<file path="src/rtl/sram_pkg.sv">
// Shared definitions for the SRAM serial load/unload paths: default geometry,
// the transmit FSM state encoding and the even-parity helper.
package sram_pkg;

  localparam int DEF_ROWS = 16;
  localparam int DEF_COLS = 8;

  typedef enum logic [2:0] {
    ST_IDLE,
    ST_REQ,
    ST_WAIT,
    ST_SHIFT,
    ST_DONE
  } tx_state_t;

  // Callers zero-extend their word; extra zero bits leave the parity unchanged.
  function automatic logic even_parity(input logic [63:0] word);
    return ^word;
  endfunction

endpackage

</file>
<file path="src/rtl/sram_serial_tx_if.sv">
// Signal bundle between sram_serial_tx (master), the SRAM read port and the serial pins.
interface sram_serial_tx_if
  import sram_pkg::*;
#(
  parameter int AW   = 4,
  parameter int COLS = 8
) ();

  // Handshakes: start is a level sampled only while idle; sram_r_en and
  // sram_data_valid are single-cycle pulses with no back-pressure; shift
  // qualifies serial_out every cycle it is high; done/error are one-cycle pulses.
  logic            start;
  logic [AW-1:0]   start_addr;
  logic [AW:0]     num_words;
  logic            sram_r_en;
  logic [AW-1:0]   sram_addr;
  logic            sram_data_valid;
  logic [COLS-1:0] sram_data_out;
  logic            serial_out;
  logic            shift;
  logic            busy;
  logic            done;
  logic            error;
  tx_state_t       dbg_state;

  modport master (
    input  start, start_addr, num_words, sram_data_valid, sram_data_out,
    output sram_r_en, sram_addr, serial_out, shift, busy, done, error, dbg_state
  );

  modport slave (
    output start, start_addr, num_words, sram_data_valid, sram_data_out,
    input  sram_r_en, sram_addr, serial_out, shift, busy, done, error, dbg_state
  );

endinterface

</file>
<file path="src/rtl/sram_piso.sv">
// Parallel-load, MSB-first left-shift register; each bit is held for BIT_CYCLES enabled cycles.
module sram_piso #(
  parameter int WIDTH      = 8,
  parameter int BIT_CYCLES = 2
) (
  input  logic             clk,
  input  logic             rst,
  input  logic             load,
  input  logic [WIDTH-1:0] din,
  input  logic             en,
  output logic             dout,
  output logic             last
);

  localparam int BW = $clog2(WIDTH + 1);
  localparam int CW = $clog2(BIT_CYCLES + 1);

  logic [WIDTH-1:0] shreg_q, shreg_d;
  logic [BW-1:0]    bit_q, bit_d;
  logic [CW-1:0]    cyc_q, cyc_d;
  logic             bit_end;

  always_comb begin
    shreg_d = shreg_q;
    bit_d   = bit_q;
    cyc_d   = cyc_q;
    bit_end = (cyc_q == CW'(BIT_CYCLES - 1));
    if (load) begin
      shreg_d = din;
      bit_d   = '0;
      cyc_d   = '0;
    end else if (en) begin
      if (bit_end) begin
        shreg_d = shreg_q << 1;
        bit_d   = bit_q + BW'(1);
        cyc_d   = '0;
      end else begin
        cyc_d = cyc_q + CW'(1);
      end
    end
  end

  always_ff @(posedge clk) begin
    if (rst) begin
      shreg_q <= '0;
      bit_q   <= '0;
      cyc_q   <= '0;
    end else begin
      shreg_q <= shreg_d;
      bit_q   <= bit_d;
      cyc_q   <= cyc_d;
    end
  end

  assign dout = shreg_q[WIDTH-1];
  // High on the final enabled cycle of the final bit.
  assign last = en && bit_end && (bit_q == BW'(WIDTH - 1));

endmodule

</file>
<file path="src/rtl/sram_serial_tx.sv">
// Reads a run of consecutive SRAM rows and serializes each word MSB-first.
// Define SRAM_SERIAL_TX_PARITY_EN to append an even-parity bit after every word.
module sram_serial_tx
  import sram_pkg::*;
#(
  parameter int ROWS       = DEF_ROWS,
  parameter int COLS       = DEF_COLS,
  parameter int BIT_CYCLES = 2,
  parameter int TIMEOUT    = 15
) (
  input logic             clk,
  input logic             rst,
  sram_serial_tx_if.master bus
);

  localparam int AW = $clog2(ROWS);
  localparam int WW = AW + 1;
  localparam int TW = $clog2(TIMEOUT + 1);
`ifdef SRAM_SERIAL_TX_PARITY_EN
  localparam int NB = COLS + 1;
`else
  localparam int NB = COLS;
`endif

  tx_state_t     state_q, state_d;
  logic [AW-1:0] addr_q, addr_d, addr_nxt;
  logic [AW-1:0] sram_addr_q, sram_addr_d;
  logic [WW-1:0] words_q, words_d;
  logic [TW-1:0] tmo_q, tmo_d;
  logic          error_q, error_d;
  logic          piso_load, piso_en, piso_dout, piso_last;
  logic [NB-1:0] piso_din;

`ifdef SRAM_SERIAL_TX_PARITY_EN
  assign piso_din = {bus.sram_data_out, even_parity(64'(bus.sram_data_out))};
`else
  assign piso_din = bus.sram_data_out;
`endif

  // Explicit wrap so non-power-of-two depths still roll over at ROWS-1.
  assign addr_nxt = (addr_q == AW'(ROWS - 1)) ? '0 : addr_q + AW'(1);

  always_comb begin
    state_d     = state_q;
    addr_d      = addr_q;
    sram_addr_d = sram_addr_q;
    words_d     = words_q;
    tmo_d       = tmo_q;
    error_d     = 1'b0;
    piso_load   = 1'b0;
    piso_en     = 1'b0;
    case (state_q)
      ST_IDLE: begin
        if (bus.start) begin
          addr_d  = bus.start_addr;
          words_d = bus.num_words;
          if (bus.num_words == '0) begin
            state_d = ST_DONE;
          end else begin
            sram_addr_d = bus.start_addr;
            state_d     = ST_REQ;
          end
        end
      end
      ST_REQ: begin
        tmo_d   = '0;
        state_d = ST_WAIT;
      end
      ST_WAIT: begin
        if (bus.sram_data_valid) begin
          piso_load = 1'b1;
          state_d   = ST_SHIFT;
        end else if (tmo_q == TW'(TIMEOUT - 1)) begin
          error_d = 1'b1;
          state_d = ST_IDLE;
        end else begin
          tmo_d = tmo_q + TW'(1);
        end
      end
      ST_SHIFT: begin
        piso_en = 1'b1;
        if (piso_last) begin
          words_d = words_q - WW'(1);
          addr_d  = addr_nxt;
          if (words_q == WW'(1)) begin
            state_d = ST_DONE;
          end else begin
            sram_addr_d = addr_nxt;
            state_d     = ST_REQ;
          end
        end
      end
      ST_DONE: state_d = ST_IDLE;
      default: state_d = ST_IDLE;
    endcase
  end

  always_ff @(posedge clk) begin
    if (rst) begin
      state_q     <= ST_IDLE;
      addr_q      <= '0;
      sram_addr_q <= '0;
      words_q     <= '0;
      tmo_q       <= '0;
      error_q     <= 1'b0;
    end else begin
      state_q     <= state_d;
      addr_q      <= addr_d;
      sram_addr_q <= sram_addr_d;
      words_q     <= words_d;
      tmo_q       <= tmo_d;
      error_q     <= error_d;
    end
  end

  sram_piso #(
    .WIDTH      (NB),
    .BIT_CYCLES (BIT_CYCLES)
  ) u_piso (
    .clk  (clk),
    .rst  (rst),
    .load (piso_load),
    .din  (piso_din),
    .en   (piso_en),
    .dout (piso_dout),
    .last (piso_last)
  );

  assign bus.sram_r_en  = (state_q == ST_REQ);
  assign bus.sram_addr  = sram_addr_q;
  assign bus.shift      = (state_q == ST_SHIFT);
  assign bus.serial_out = (state_q == ST_SHIFT) && piso_dout;
  assign bus.busy       = (state_q == ST_REQ) || (state_q == ST_WAIT) || (state_q == ST_SHIFT);
  assign bus.done       = (state_q == ST_DONE);
  assign bus.error      = error_q;
  assign bus.dbg_state  = state_q;

endmodule

</file>
<file path="src/flat_wrapper.sv">
// flat-port wrapper written by rule: the top's interface ports become plain ports
module sram_serial_tx_flat import sram_pkg::*;
#(
  parameter int ROWS       = DEF_ROWS,
  parameter int COLS       = DEF_COLS,
  parameter int BIT_CYCLES = 2,
  parameter int TIMEOUT    = 15
)
  (clk, rst, bus_start, bus_start_addr, bus_num_words, bus_sram_data_valid, bus_sram_data_out, bus_sram_r_en, bus_sram_addr, bus_serial_out, bus_shift, bus_busy, bus_done, bus_error, bus_dbg_state);
  sram_serial_tx_if #(.COLS(COLS)) bus_i ();
  input logic clk;
  input logic rst;
  input wire logic [$bits(bus_i.start)-1:0] bus_start;
  input wire logic [$bits(bus_i.start_addr)-1:0] bus_start_addr;
  input wire logic [$bits(bus_i.num_words)-1:0] bus_num_words;
  input wire logic [$bits(bus_i.sram_data_valid)-1:0] bus_sram_data_valid;
  input wire logic [$bits(bus_i.sram_data_out)-1:0] bus_sram_data_out;
  output wire logic [$bits(bus_i.sram_r_en)-1:0] bus_sram_r_en;
  output wire logic [$bits(bus_i.sram_addr)-1:0] bus_sram_addr;
  output wire logic [$bits(bus_i.serial_out)-1:0] bus_serial_out;
  output wire logic [$bits(bus_i.shift)-1:0] bus_shift;
  output wire logic [$bits(bus_i.busy)-1:0] bus_busy;
  output wire logic [$bits(bus_i.done)-1:0] bus_done;
  output wire logic [$bits(bus_i.error)-1:0] bus_error;
  output wire logic [$bits(bus_i.dbg_state)-1:0] bus_dbg_state;
  assign bus_i.start = bus_start;
  assign bus_i.start_addr = bus_start_addr;
  assign bus_i.num_words = bus_num_words;
  assign bus_i.sram_data_valid = bus_sram_data_valid;
  assign bus_i.sram_data_out = bus_sram_data_out;
  assign bus_sram_r_en = bus_i.sram_r_en;
  assign bus_sram_addr = bus_i.sram_addr;
  assign bus_serial_out = bus_i.serial_out;
  assign bus_shift = bus_i.shift;
  assign bus_busy = bus_i.busy;
  assign bus_done = bus_i.done;
  assign bus_error = bus_i.error;
  assign bus_dbg_state = bus_i.dbg_state;
  sram_serial_tx #(.ROWS(ROWS), .COLS(COLS), .BIT_CYCLES(BIT_CYCLES), .TIMEOUT(TIMEOUT)) u_core (.clk(clk), .rst(rst), .bus(bus_i));
endmodule
</file>
<file path="config.mk">
export PLATFORM = ihp-sg13g2
export DESIGN_NAME = sram_serial_tx_flat
export DESIGN_NICKNAME = d
export VERILOG_FILES = /design/src/rtl/sram_pkg.sv /design/src/rtl/sram_serial_tx_if.sv /design/src/rtl/sram_piso.sv /design/src/rtl/sram_serial_tx.sv /design/src/flat_wrapper.sv
export SDC_FILE = /design/constraint.sdc
export NUM_CORES = 1
export LEC_CHECK = 0
export BUFFER_PORTS_ARGS = -buffer_cell sg13g2_buf_2
export CAP_MARGIN = 0
export CORE_ASPECT_RATIO = 0.6
export CORE_MARGIN = 25
export CORE_UTILIZATION = 50
export DETAILED_ROUTE_END_ITERATION = 6
export PLACE_DENSITY = 0.82
export SLEW_MARGIN = 20
export SYNTH_ARGS = -nofsm -noshare
export SYNTH_HDL_FRONTEND = slang
export SYNTH_SLANG_ARGS = --single-unit
</file>
<file path="constraint.sdc">
create_clock -name clk -period 3.2 [get_ports clk]
set_input_delay 0.64 -clock clk [delete_from_list [all_inputs] [get_ports clk]]
set_output_delay 0.64 -clock clk [all_outputs]
set_load 0.005 [all_outputs]
</file>
==> impl_metrics.prom, run 1 <==
# TYPE chip_impl_metric gauge
chip_impl_info{name="status",value="completed"} 1
chip_impl_info{name="kind_of_capture_point_of_the_worst_setup_path",value="output pin"} 1
chip_impl_metric{name="ys_ff_latch",unit=""} 35
chip_impl_info{name="tritoncts_clock_tree",value="done"} 1
chip_impl_metric{name="globalRoute.totalOverflow",unit=""} 0
chip_impl_metric{name="yosysUniqueCellTypes",unit=""} 32
chip_impl_metric{name="viasPerCell",unit=""} 5.50
chip_impl_metric{name="grt_max_degree",unit=""} 9
chip_impl_metric{name="routed_via_count",unit=""} 1706
chip_impl_metric{name="share_of_the_synthesized_area_in_compound_gates_ao_oa_aoi_oai",unit="%"} 11.0
chip_impl_metric{name="hpwlAfterDp",unit="mm"} 5.30
chip_impl_metric{name="cts-resized-gates",unit=""} 0
chip_impl_metric{name="clock-sinks",unit=""} 35
chip_impl_metric{name="die_width",unit="µm"} 160
chip_impl_metric{name="post-route-min-period",unit="ps"} 1980
chip_impl_metric{name="hold_viol_final",unit=""} 0
chip_impl_metric{name="totalPowerFinal",unit="mW"} 1.23
chip_impl_metric{name="die_y",unit="µm"} 116
chip_impl_metric{name="worst_ep_required_time",unit="ps"} 2560
chip_impl_metric{name="worst_setup_slack_before_clock_tree_synthesis",unit="ps"} 1490
chip_impl_info{name="start_kind",value="flop"} 1
chip_impl_info{name="timing.critical_path.to",value="bus_shift"} 1
chip_impl_metric{name="synth_simple_gate_area_share",unit="%"} 26.2
chip_impl_metric{name="netlist_area",unit="µm²"} 3640
chip_impl_metric{name="path_depth",unit=""} 4
chip_impl_info{name="cp_cell_sequence",value="nand3b_1 -> inv_1 -> buf_1 -> buf_2"} 1
chip_impl_metric{name="layout.nets",unit=""} 328
chip_impl_metric{name="num_tap_cells",unit=""} 0
chip_impl_metric{name="fanout_violations",unit=""} 0
chip_impl_metric{name="grt_pass1_vias",unit=""} 1752
chip_impl_metric{name="rr_worst_depth",unit=""} 8
chip_impl_metric{name="period_share",unit="%"} 61.9
chip_impl_metric{name="grt_pass1_wl",unit="mm"} 10.6
chip_impl_metric{name="routed_wl",unit="mm"} 6.68
chip_impl_metric{name="multiInputGateArea",unit="µm²"} 1730
chip_impl_metric{name="cts_hold_buf",unit=""} 0
chip_impl_metric{name="fp.coreArea",unit="µm²"} 7030
chip_impl_metric{name="cap_violations",unit=""} 0
chip_impl_metric{name="max_freq",unit="MHz"} 505
chip_impl_metric{name="clock_tree.htree_level_count",unit=""} 3
chip_impl_metric{name="power_per_cell_area",unit="nW/µm²"} 284
chip_impl_metric{name="clk_pin_slew",unit="ps"} 40
chip_impl_metric{name="timing.clock.skew",unit="ps"} 5.37
chip_impl_metric{name="critPathMaxStageDelay",unit="ps"} 310
chip_impl_info{name="worst_r2r_endpoint",value="u_core.words_q[4]$_SDFFE_PP0P_"} 1
chip_impl_metric{name="cts-root-to-sink-buffers",unit=""} 2
chip_impl_metric{name="detail_route.drc_violations",unit=""} 0
chip_impl_metric{name="starting_density",unit="%"} 51.7
chip_impl_metric{name="io_buffer_count",unit=""} 33
chip_impl_metric{name="areaGrowthSynthToFinish",unit="%"} 18.6
chip_impl_metric{name="fp.dieArea",unit="µm²"} 18600
chip_impl_metric{name="drive_above_1_share",unit="%"} 15.5
chip_impl_info{name="worst_r2r_startpoint",value="u_core.bus.dbg_state[1]$_SDFFE_PP0P_"} 1
chip_impl_metric{name="number_of_standard_cells_after_synthesis",unit=""} 225
chip_impl_metric{name="worst_pin_slew",unit="ps"} 321
chip_impl_metric{name="finalMaxSlewViolations",unit=""} 0
chip_impl_metric{name="cts.repair_timing.setup_buffer_count",unit=""} 0
chip_impl_metric{name="ff_latch_area",unit="µm²"} 1710
chip_impl_metric{name="finalWorstSetupSlack",unit="ps"} 1220
chip_impl_metric{name="reg2reg_slack",unit="ps"} 1580
chip_impl_metric{name="vdd_drop_max",unit="V"} 0.00424
chip_impl_metric{name="final_report_setup_violation_count",unit=""} 0
chip_impl_metric{name="clk-insertion-delay-late",unit="ps"} 230
chip_impl_metric{name="synth.avg_cell_area",unit="µm²"} 16.2
chip_impl_metric{name="layout.core_utilization",unit="%"} 61.3
chip_impl_metric{name="top_level_ports",unit=""} 34
chip_impl_info{name="synth_comb_area_leader",value="simple AND/OR/NAND/NOR gates"} 1
chip_impl_metric{name="drt_initial_violations",unit=""} 66
chip_impl_metric{name="detail_route.first_pass.iterations",unit=""} 4
chip_impl_info{name="mostFrequentLayoutCells",value="dfrbpq_1, tiehi, nor2_1, buf_2, a21oi_1"} 1
chip_impl_metric{name="antenna_found_initial",unit=""} 0
chip_impl_info{name="critical_path.startpoint",value="u_core.bus.dbg_state[1]$_SDFFE_PP0P_"} 1
chip_impl_metric{name="seq_area_frac_synth",unit="%"} 47.2
chip_impl_info{name="rsz0062_at_grt",value="false"} 1
chip_impl_metric{name="path_buf_inv",unit=""} 3
chip_impl_metric{name="filler_cell_count",unit=""} 398
chip_impl_metric{name="synth_xor_xnor_area_share",unit="%"} 4.39
chip_impl_info{name="clock-root-buffer",value="buf_4"} 1
chip_impl_metric{name="gp_congestion",unit=""} 0.512
chip_impl_metric{name="p_leak",unit="nW"} 185
chip_impl_metric{name="maxSlewHeadroom",unit="%"} 87.2
chip_impl_metric{name="timing.critical_path.arrival",unit="ps"} 1340
chip_impl_metric{name="fin_setup_tns",unit="ps"} 0
chip_impl_metric{name="synth.yosys.warnings",unit=""} 1
chip_impl_info{name="critical_path_class",value="flop to output pin"} 1
chip_impl_metric{name="placement_rows",unit=""} 17
chip_impl_metric{name="gr-usage-all-layers",unit="%"} 4.99
chip_impl_info{name="min-delay-path-class",value="flop to flop"} 1
chip_impl_info{name="critical_path.slowest_cell",value="nand3b_1"} 1
chip_impl_metric{name="synthMuxAreaShare",unit="%"} 5.99
chip_impl_metric{name="cts_made_buffers",unit=""} 9
chip_impl_info{name="timing.critical_path.max_delay_family",value="buffers and inverters"} 1
chip_impl_metric{name="antenna-diode-count",unit=""} 0
chip_impl_metric{name="route.antenna.remaining_nets",unit=""} 0
chip_impl_metric{name="avgRoutedWirePerCell",unit="µm"} 21.5
chip_impl_metric{name="crit_fanout",unit=""} 8
chip_impl_info{name="synth-main-ff-cell",value="dfrbpq_1"} 1
-- logic make-up (layout without fill, tap and decap cells) --
family          after synthesis  in the layout
other cells                   1             35
compound gates               40             40
simple gates                106            106
xor+xnor                     11             11
buf+inv                      20             71
flops                        35             35
mux                          12             12
-- power breakdown --
part / total, mW / switching (mW) / internal (mW)
registers: 0.719 / 0.0331 / 0.686
clock network: 0.211 / 0.103 / 0.108
logic: 0.297 / 0.168 / 0.129
total: 1.23 / 0.304 / 0.922
-- synthesized netlist by cell type (6+ instances only) --
cell type | number | area share, %
dfrbpq_1 | 35 | 47
nor2_1 | 33 | 6.6
a21oi_1 | 19 | 4.7
nor3_1 | 17 | 4.2
nand2_1 | 15 | 3.0
mux2_1 | 12 | 6.0
o21ai_1 | 11 | 2.7
inv_1 | 10 | 1.5
nand2b_1 | 6 | 1.5
xor2_1 | 6 | 2.4
-- worst register-to-register path, stage delays in order, from the launching register on --
cell	delay (ps)
dfrbpq_1	260
nand3b_1	310
buf_1	200
buf_1	170
buf_1	160
nor4_1	170
a21oi_1	60
nand2b_1	90
a21oi_1	70
-- how the worst min path moves through the flow --
stage | cells after the start | end | startpoint
after floorplan | 2 | u_core.u_piso.cyc_q[1]$_SDFFE_PP0P_ | u_core.u_piso.cyc_q[1]$_SDFFE_PP0P_
final | 2 | u_core.bus.sram_addr[3]$_SDFFE_PP0P_ | u_core.bus.sram_addr[3]$_SDFFE_PP0P_
after CTS | 2 | u_core.bus.sram_addr[3]$_SDFFE_PP0P_ | u_core.bus.sram_addr[3]$_SDFFE_PP0P_
after global routing | 2 | u_core.bus.sram_addr[3]$_SDFFE_PP0P_ | u_core.bus.sram_addr[3]$_SDFFE_PP0P_
after detailed placement | 2 | u_core.bus.sram_addr[3]$_SDFFE_PP0P_ | u_core.bus.sram_addr[3]$_SDFFE_PP0P_
after global placement | 2 | u_core.bus.sram_addr[3]$_SDFFE_PP0P_ | u_core.bus.sram_addr[3]$_SDFFE_PP0P_
-- routing by layer --
metal	global-route usage, %	wire length (µm)
Metal4	0.144	252
Metal5	0	0
Metal3	8.12	2990
Metal2	12.2	3430
-- metrics by stage --
stage,cells,area (µm²),hold slack [ps]
floorplan,259,3880,275
global placement,296,4150,290
detailed placement,296,4150,294
CTS,310,4310,306
global route,310,4310,315
finish,310,4310,304
-- flip-flops by register name, indices dropped and copies added (netlist names) --
name	flops
u_core.u_piso.bit_q	4
u_core.bus.dbg_state	3
u_core.u_piso.shreg_q	8
u_core.u_piso.cyc_q	2
u_core.words_q	5
u_core.tmo_q	4
u_core.bus.sram_addr	4
u_core.bus.error	1
u_core.addr_q	4
-- cell type report --
class                      count  share of cell area [%]
multi-input combinational    169                    40.1
sequential                    35                    39.8
timing repair buffer          47                    9.30
tie                           35                    5.89
clock buffer                   9                    3.03
inverter                      10                    1.26
clock inverter                 5                   0.631
No activity file was read; power rests on OpenSTA's default activity.
==> run 2: changes to the inputs <==
Settings changed: PLACE_DENSITY 0.82 to 0.85.
Clock period 3.2 ns to 1.8 ns, I/O delays scaled along.
==> run 2 against run 1 <==
Global-route usage grew 0.42 points. First-iteration DRC count up 76%. Final cell count stayed put. Worst setup slack worse by 960 ps. Total power is 79% higher. Worst hold slack better by 4.0 ps. Via count increased by 2.7%.
==> impl_metrics.prom, run 2 (same netlist as run 1, synthesis figures left out) <==
# TYPE chip_impl_metric gauge
chip_impl_info{name="status",value="completed"} 1
chip_impl_info{name="tritoncts_clock_tree",value="done"} 1
chip_impl_metric{name="path_depth",unit=""} 4
chip_impl_info{name="cp_cell_sequence",value="nand3b_1 -> inv_1 -> buf_1 -> buf_2"} 1
chip_impl_info{name="largest_register",value="u_core.u_piso.shreg_q"} 1
chip_impl_metric{name="cts_made_buffers",unit=""} 9
chip_impl_metric{name="period_share",unit="%"} 85.8
chip_impl_metric{name="cts.repair_timing.setup_buffer_count",unit=""} 0
chip_impl_metric{name="hpwlAfterDp",unit="mm"} 5.62
chip_impl_metric{name="clk_pin_slew",unit="ps"} 40
chip_impl_metric{name="layout.nets",unit=""} 328
chip_impl_metric{name="clock-sinks",unit=""} 35
chip_impl_metric{name="layout.core_utilization",unit="%"} 61.4
chip_impl_metric{name="largest_register_ffs",unit=""} 8
chip_impl_info{name="rsz0062_at_grt",value="false"} 1
chip_impl_metric{name="globalRoute.totalOverflow",unit=""} 0
chip_impl_metric{name="routed_via_count",unit=""} 1752
chip_impl_metric{name="grt_pass1_wl",unit="mm"} 11.5
chip_impl_metric{name="critPathMaxStageDelay",unit="ps"} 270
chip_impl_info{name="worst_r2r_endpoint",value="u_core.words_q[2]$_SDFFE_PP0P_"} 1
chip_impl_metric{name="placement_rows",unit=""} 17
chip_impl_metric{name="detail_route.drc_violations",unit=""} 0
chip_impl_metric{name="cts_hold_buf",unit=""} 0
chip_impl_metric{name="gp_congestion",unit=""} 0.525
chip_impl_metric{name="use_metal4",unit="%"} 0
chip_impl_metric{name="route.antenna.remaining_nets",unit=""} 0
chip_impl_metric{name="viasPerCell",unit=""} 5.65
chip_impl_info{name="timing.critical_path.max_delay_family",value="buffers and inverters"} 1
chip_impl_metric{name="hold_viol_final",unit=""} 0
chip_impl_metric{name="p_leak",unit="nW"} 187
chip_impl_metric{name="fin_area",unit="µm²"} 4310
chip_impl_metric{name="metal3_usage",unit="%"} 9.28
chip_impl_info{name="timing.critical_path.to",value="bus_shift"} 1
chip_impl_metric{name="fanout_violations",unit=""} 0
chip_impl_info{name="critical_path.slowest_cell",value="dfrbpq_1"} 1
chip_impl_metric{name="maxSlewHeadroom",unit="%"} 86.9
chip_impl_metric{name="worst_pin_slew",unit="ps"} 328
chip_impl_metric{name="clk-insertion-delay-late",unit="ps"} 230
chip_impl_info{name="clock-root-buffer",value="buf_4"} 1
chip_impl_info{name="worst_r2r_startpoint",value="u_core.bus.dbg_state[1]$_SDFFE_PP0P_"} 1
chip_impl_metric{name="power_per_cell_area",unit="nW/µm²"} 509
chip_impl_metric{name="antenna-diode-count",unit=""} 0
chip_impl_metric{name="multiInputGateArea",unit="µm²"} 1730
chip_impl_metric{name="drt_initial_violations",unit=""} 116
chip_impl_metric{name="fin_cells",unit=""} 310
chip_impl_metric{name="gr-usage-all-layers",unit="%"} 5.41
chip_impl_metric{name="placedInstanceArea",unit="µm²"} 4160
chip_impl_metric{name="crit_fanout",unit=""} 8
chip_impl_info{name="critical_path.startpoint",value="u_core.bus.dbg_state[1]$_SDFFE_PP0P_"} 1
chip_impl_info{name="biggestRegsByFlops",value="u_core.u_piso.shreg_q: 8 flops, u_core.words_q: 5 flops"} 1
chip_impl_metric{name="max_freq",unit="MHz"} 648
chip_impl_metric{name="top_level_ports",unit=""} 34
chip_impl_metric{name="worst_ep_required_time",unit="ps"} 1440
chip_impl_metric{name="fin_worst_hold_slack",unit="ps"} 308
chip_impl_metric{name="avgRoutedWirePerCell",unit="µm"} 22.5
chip_impl_info{name="critical_path_class",value="flop to output pin"} 1
chip_impl_metric{name="die_y",unit="µm"} 116
chip_impl_metric{name="antenna_found_initial",unit=""} 0
chip_impl_metric{name="rr_worst_depth",unit=""} 6
chip_impl_metric{name="routed_wl",unit="mm"} 6.98
chip_impl_metric{name="gr-usage-metal2",unit="%"} 12.7
chip_impl_info{name="min-delay-path-class",value="flop to flop"} 1
chip_impl_metric{name="reg2reg_slack",unit="ps"} 390
chip_impl_info{name="gr-max-usage-layer",value="Metal2"} 1
chip_impl_info{name="kind_of_capture_point_of_the_worst_setup_path",value="output pin"} 1
chip_impl_metric{name="worst_setup_slack_before_clock_tree_synthesis",unit="ps"} 393
chip_impl_metric{name="timing.clock.skew",unit="ps"} 4.56
chip_impl_info{name="mostFrequentLayoutCells",value="dfrbpq_1, tiehi, buf_2, nor2_1, a21oi_1"} 1
chip_impl_metric{name="clock_tree.htree_level_count",unit=""} 3
chip_impl_metric{name="fp.coreArea",unit="µm²"} 7030
chip_impl_metric{name="cap_violations",unit=""} 0
chip_impl_metric{name="io_buffer_count",unit=""} 33
chip_impl_metric{name="vdd_drop_max",unit="V"} 0.00359
chip_impl_metric{name="final_report_setup_violation_count",unit=""} 0
chip_impl_metric{name="post-route-min-period",unit="ps"} 1540
chip_impl_metric{name="timing.critical_path.arrival",unit="ps"} 1180
chip_impl_metric{name="numPlacedInstances",unit=""} 296
chip_impl_metric{name="starting_density",unit="%"} 51.7
chip_impl_metric{name="num_tap_cells",unit=""} 0
chip_impl_metric{name="grt_max_degree",unit=""} 9
chip_impl_metric{name="path_buf_inv",unit=""} 3
chip_impl_info{name="start_kind",value="flop"} 1
chip_impl_metric{name="detail_route.first_pass.iterations",unit=""} 4
chip_impl_metric{name="fp.dieArea",unit="µm²"} 18600
chip_impl_metric{name="die_width",unit="µm"} 160
chip_impl_metric{name="finalMaxSlewViolations",unit=""} 0
chip_impl_metric{name="fin_setup_tns",unit="ps"} 0
chip_impl_metric{name="cts-resized-gates",unit=""} 0
chip_impl_metric{name="totalPowerFinal",unit="mW"} 2.20
chip_impl_metric{name="areaGrowthSynthToFinish",unit="%"} 18.7
chip_impl_metric{name="ff_latch_area",unit="µm²"} 1710
chip_impl_metric{name="drive_above_1_share",unit="%"} 15.8
chip_impl_metric{name="grt_pass1_vias",unit=""} 1862
chip_impl_metric{name="finalWorstSetupSlack",unit="ps"} 256
chip_impl_metric{name="filler_cell_count",unit=""} 376
chip_impl_metric{name="cts-root-to-sink-buffers",unit=""} 2
## run 2: cell types whose count changed in the layout (fill, tap and decap cells not counted)
cell and change:
buf_1 -1, buf_2 +1
## run 2: final cells by class
cell class,count,share of cell area (%)
multi-input combinational,169,40.1
clock buffer,9,3.03
sequential,35,39.7
timing repair buffer,47,9.34
inverter,10,1.26
clock inverter,5,0.631
tie,35,5.89
## run 2: tightest hold or removal path: stages (launching register included)
cell and delay [ps]:
dfrbpq_1 180, nand2b_1 40, o21ai_1 50
## run 2: worst min-delay path by stage
| stage | from | to | slack [ps] | cells past startpoint |
|---|---|---|---|---|
| 2_1_floorplan | u_core.u_piso.cyc_q[1]$_SDFFE_PP0P_ | u_core.u_piso.cyc_q[1]$_SDFFE_PP0P_ | 270 | 2 |
| 3_3_place_gp | u_core.u_piso.cyc_q[1]$_SDFFE_PP0P_ | u_core.u_piso.cyc_q[1]$_SDFFE_PP0P_ | 290 | 2 |
| 5_1_grt | bus_sram_data_out[1] | u_core.u_piso.shreg_q[1]$_SDFFE_PP0P_ | 290 | 3 |
| 3_5_place_dp | u_core.u_piso.cyc_q[1]$_SDFFE_PP0P_ | u_core.u_piso.cyc_q[1]$_SDFFE_PP0P_ | 300 | 2 |
| 4_1_cts | bus_sram_data_out[1] | u_core.u_piso.shreg_q[1]$_SDFFE_PP0P_ | 310 | 3 |
| 6_report | u_core.bus.sram_addr[3]$_SDFFE_PP0P_ | u_core.bus.sram_addr[3]$_SDFFE_PP0P_ | 310 | 2 |
## run 2: metal layers
metal | part of all wire (%) | wire length (µm)
Metal2 | 52 | 3610
Metal3 | 47 | 3280
Metal4 | 1.1 | 76
Metal5 | 0 | 0
## run 2: power by group
group / total (mW) / switching [mW] / internal [mW]
Combinational: 0.531 / 0.301 / 0.229
Sequential: 1.29 / 0.0660 / 1.22
Clock: 0.379 / 0.188 / 0.191
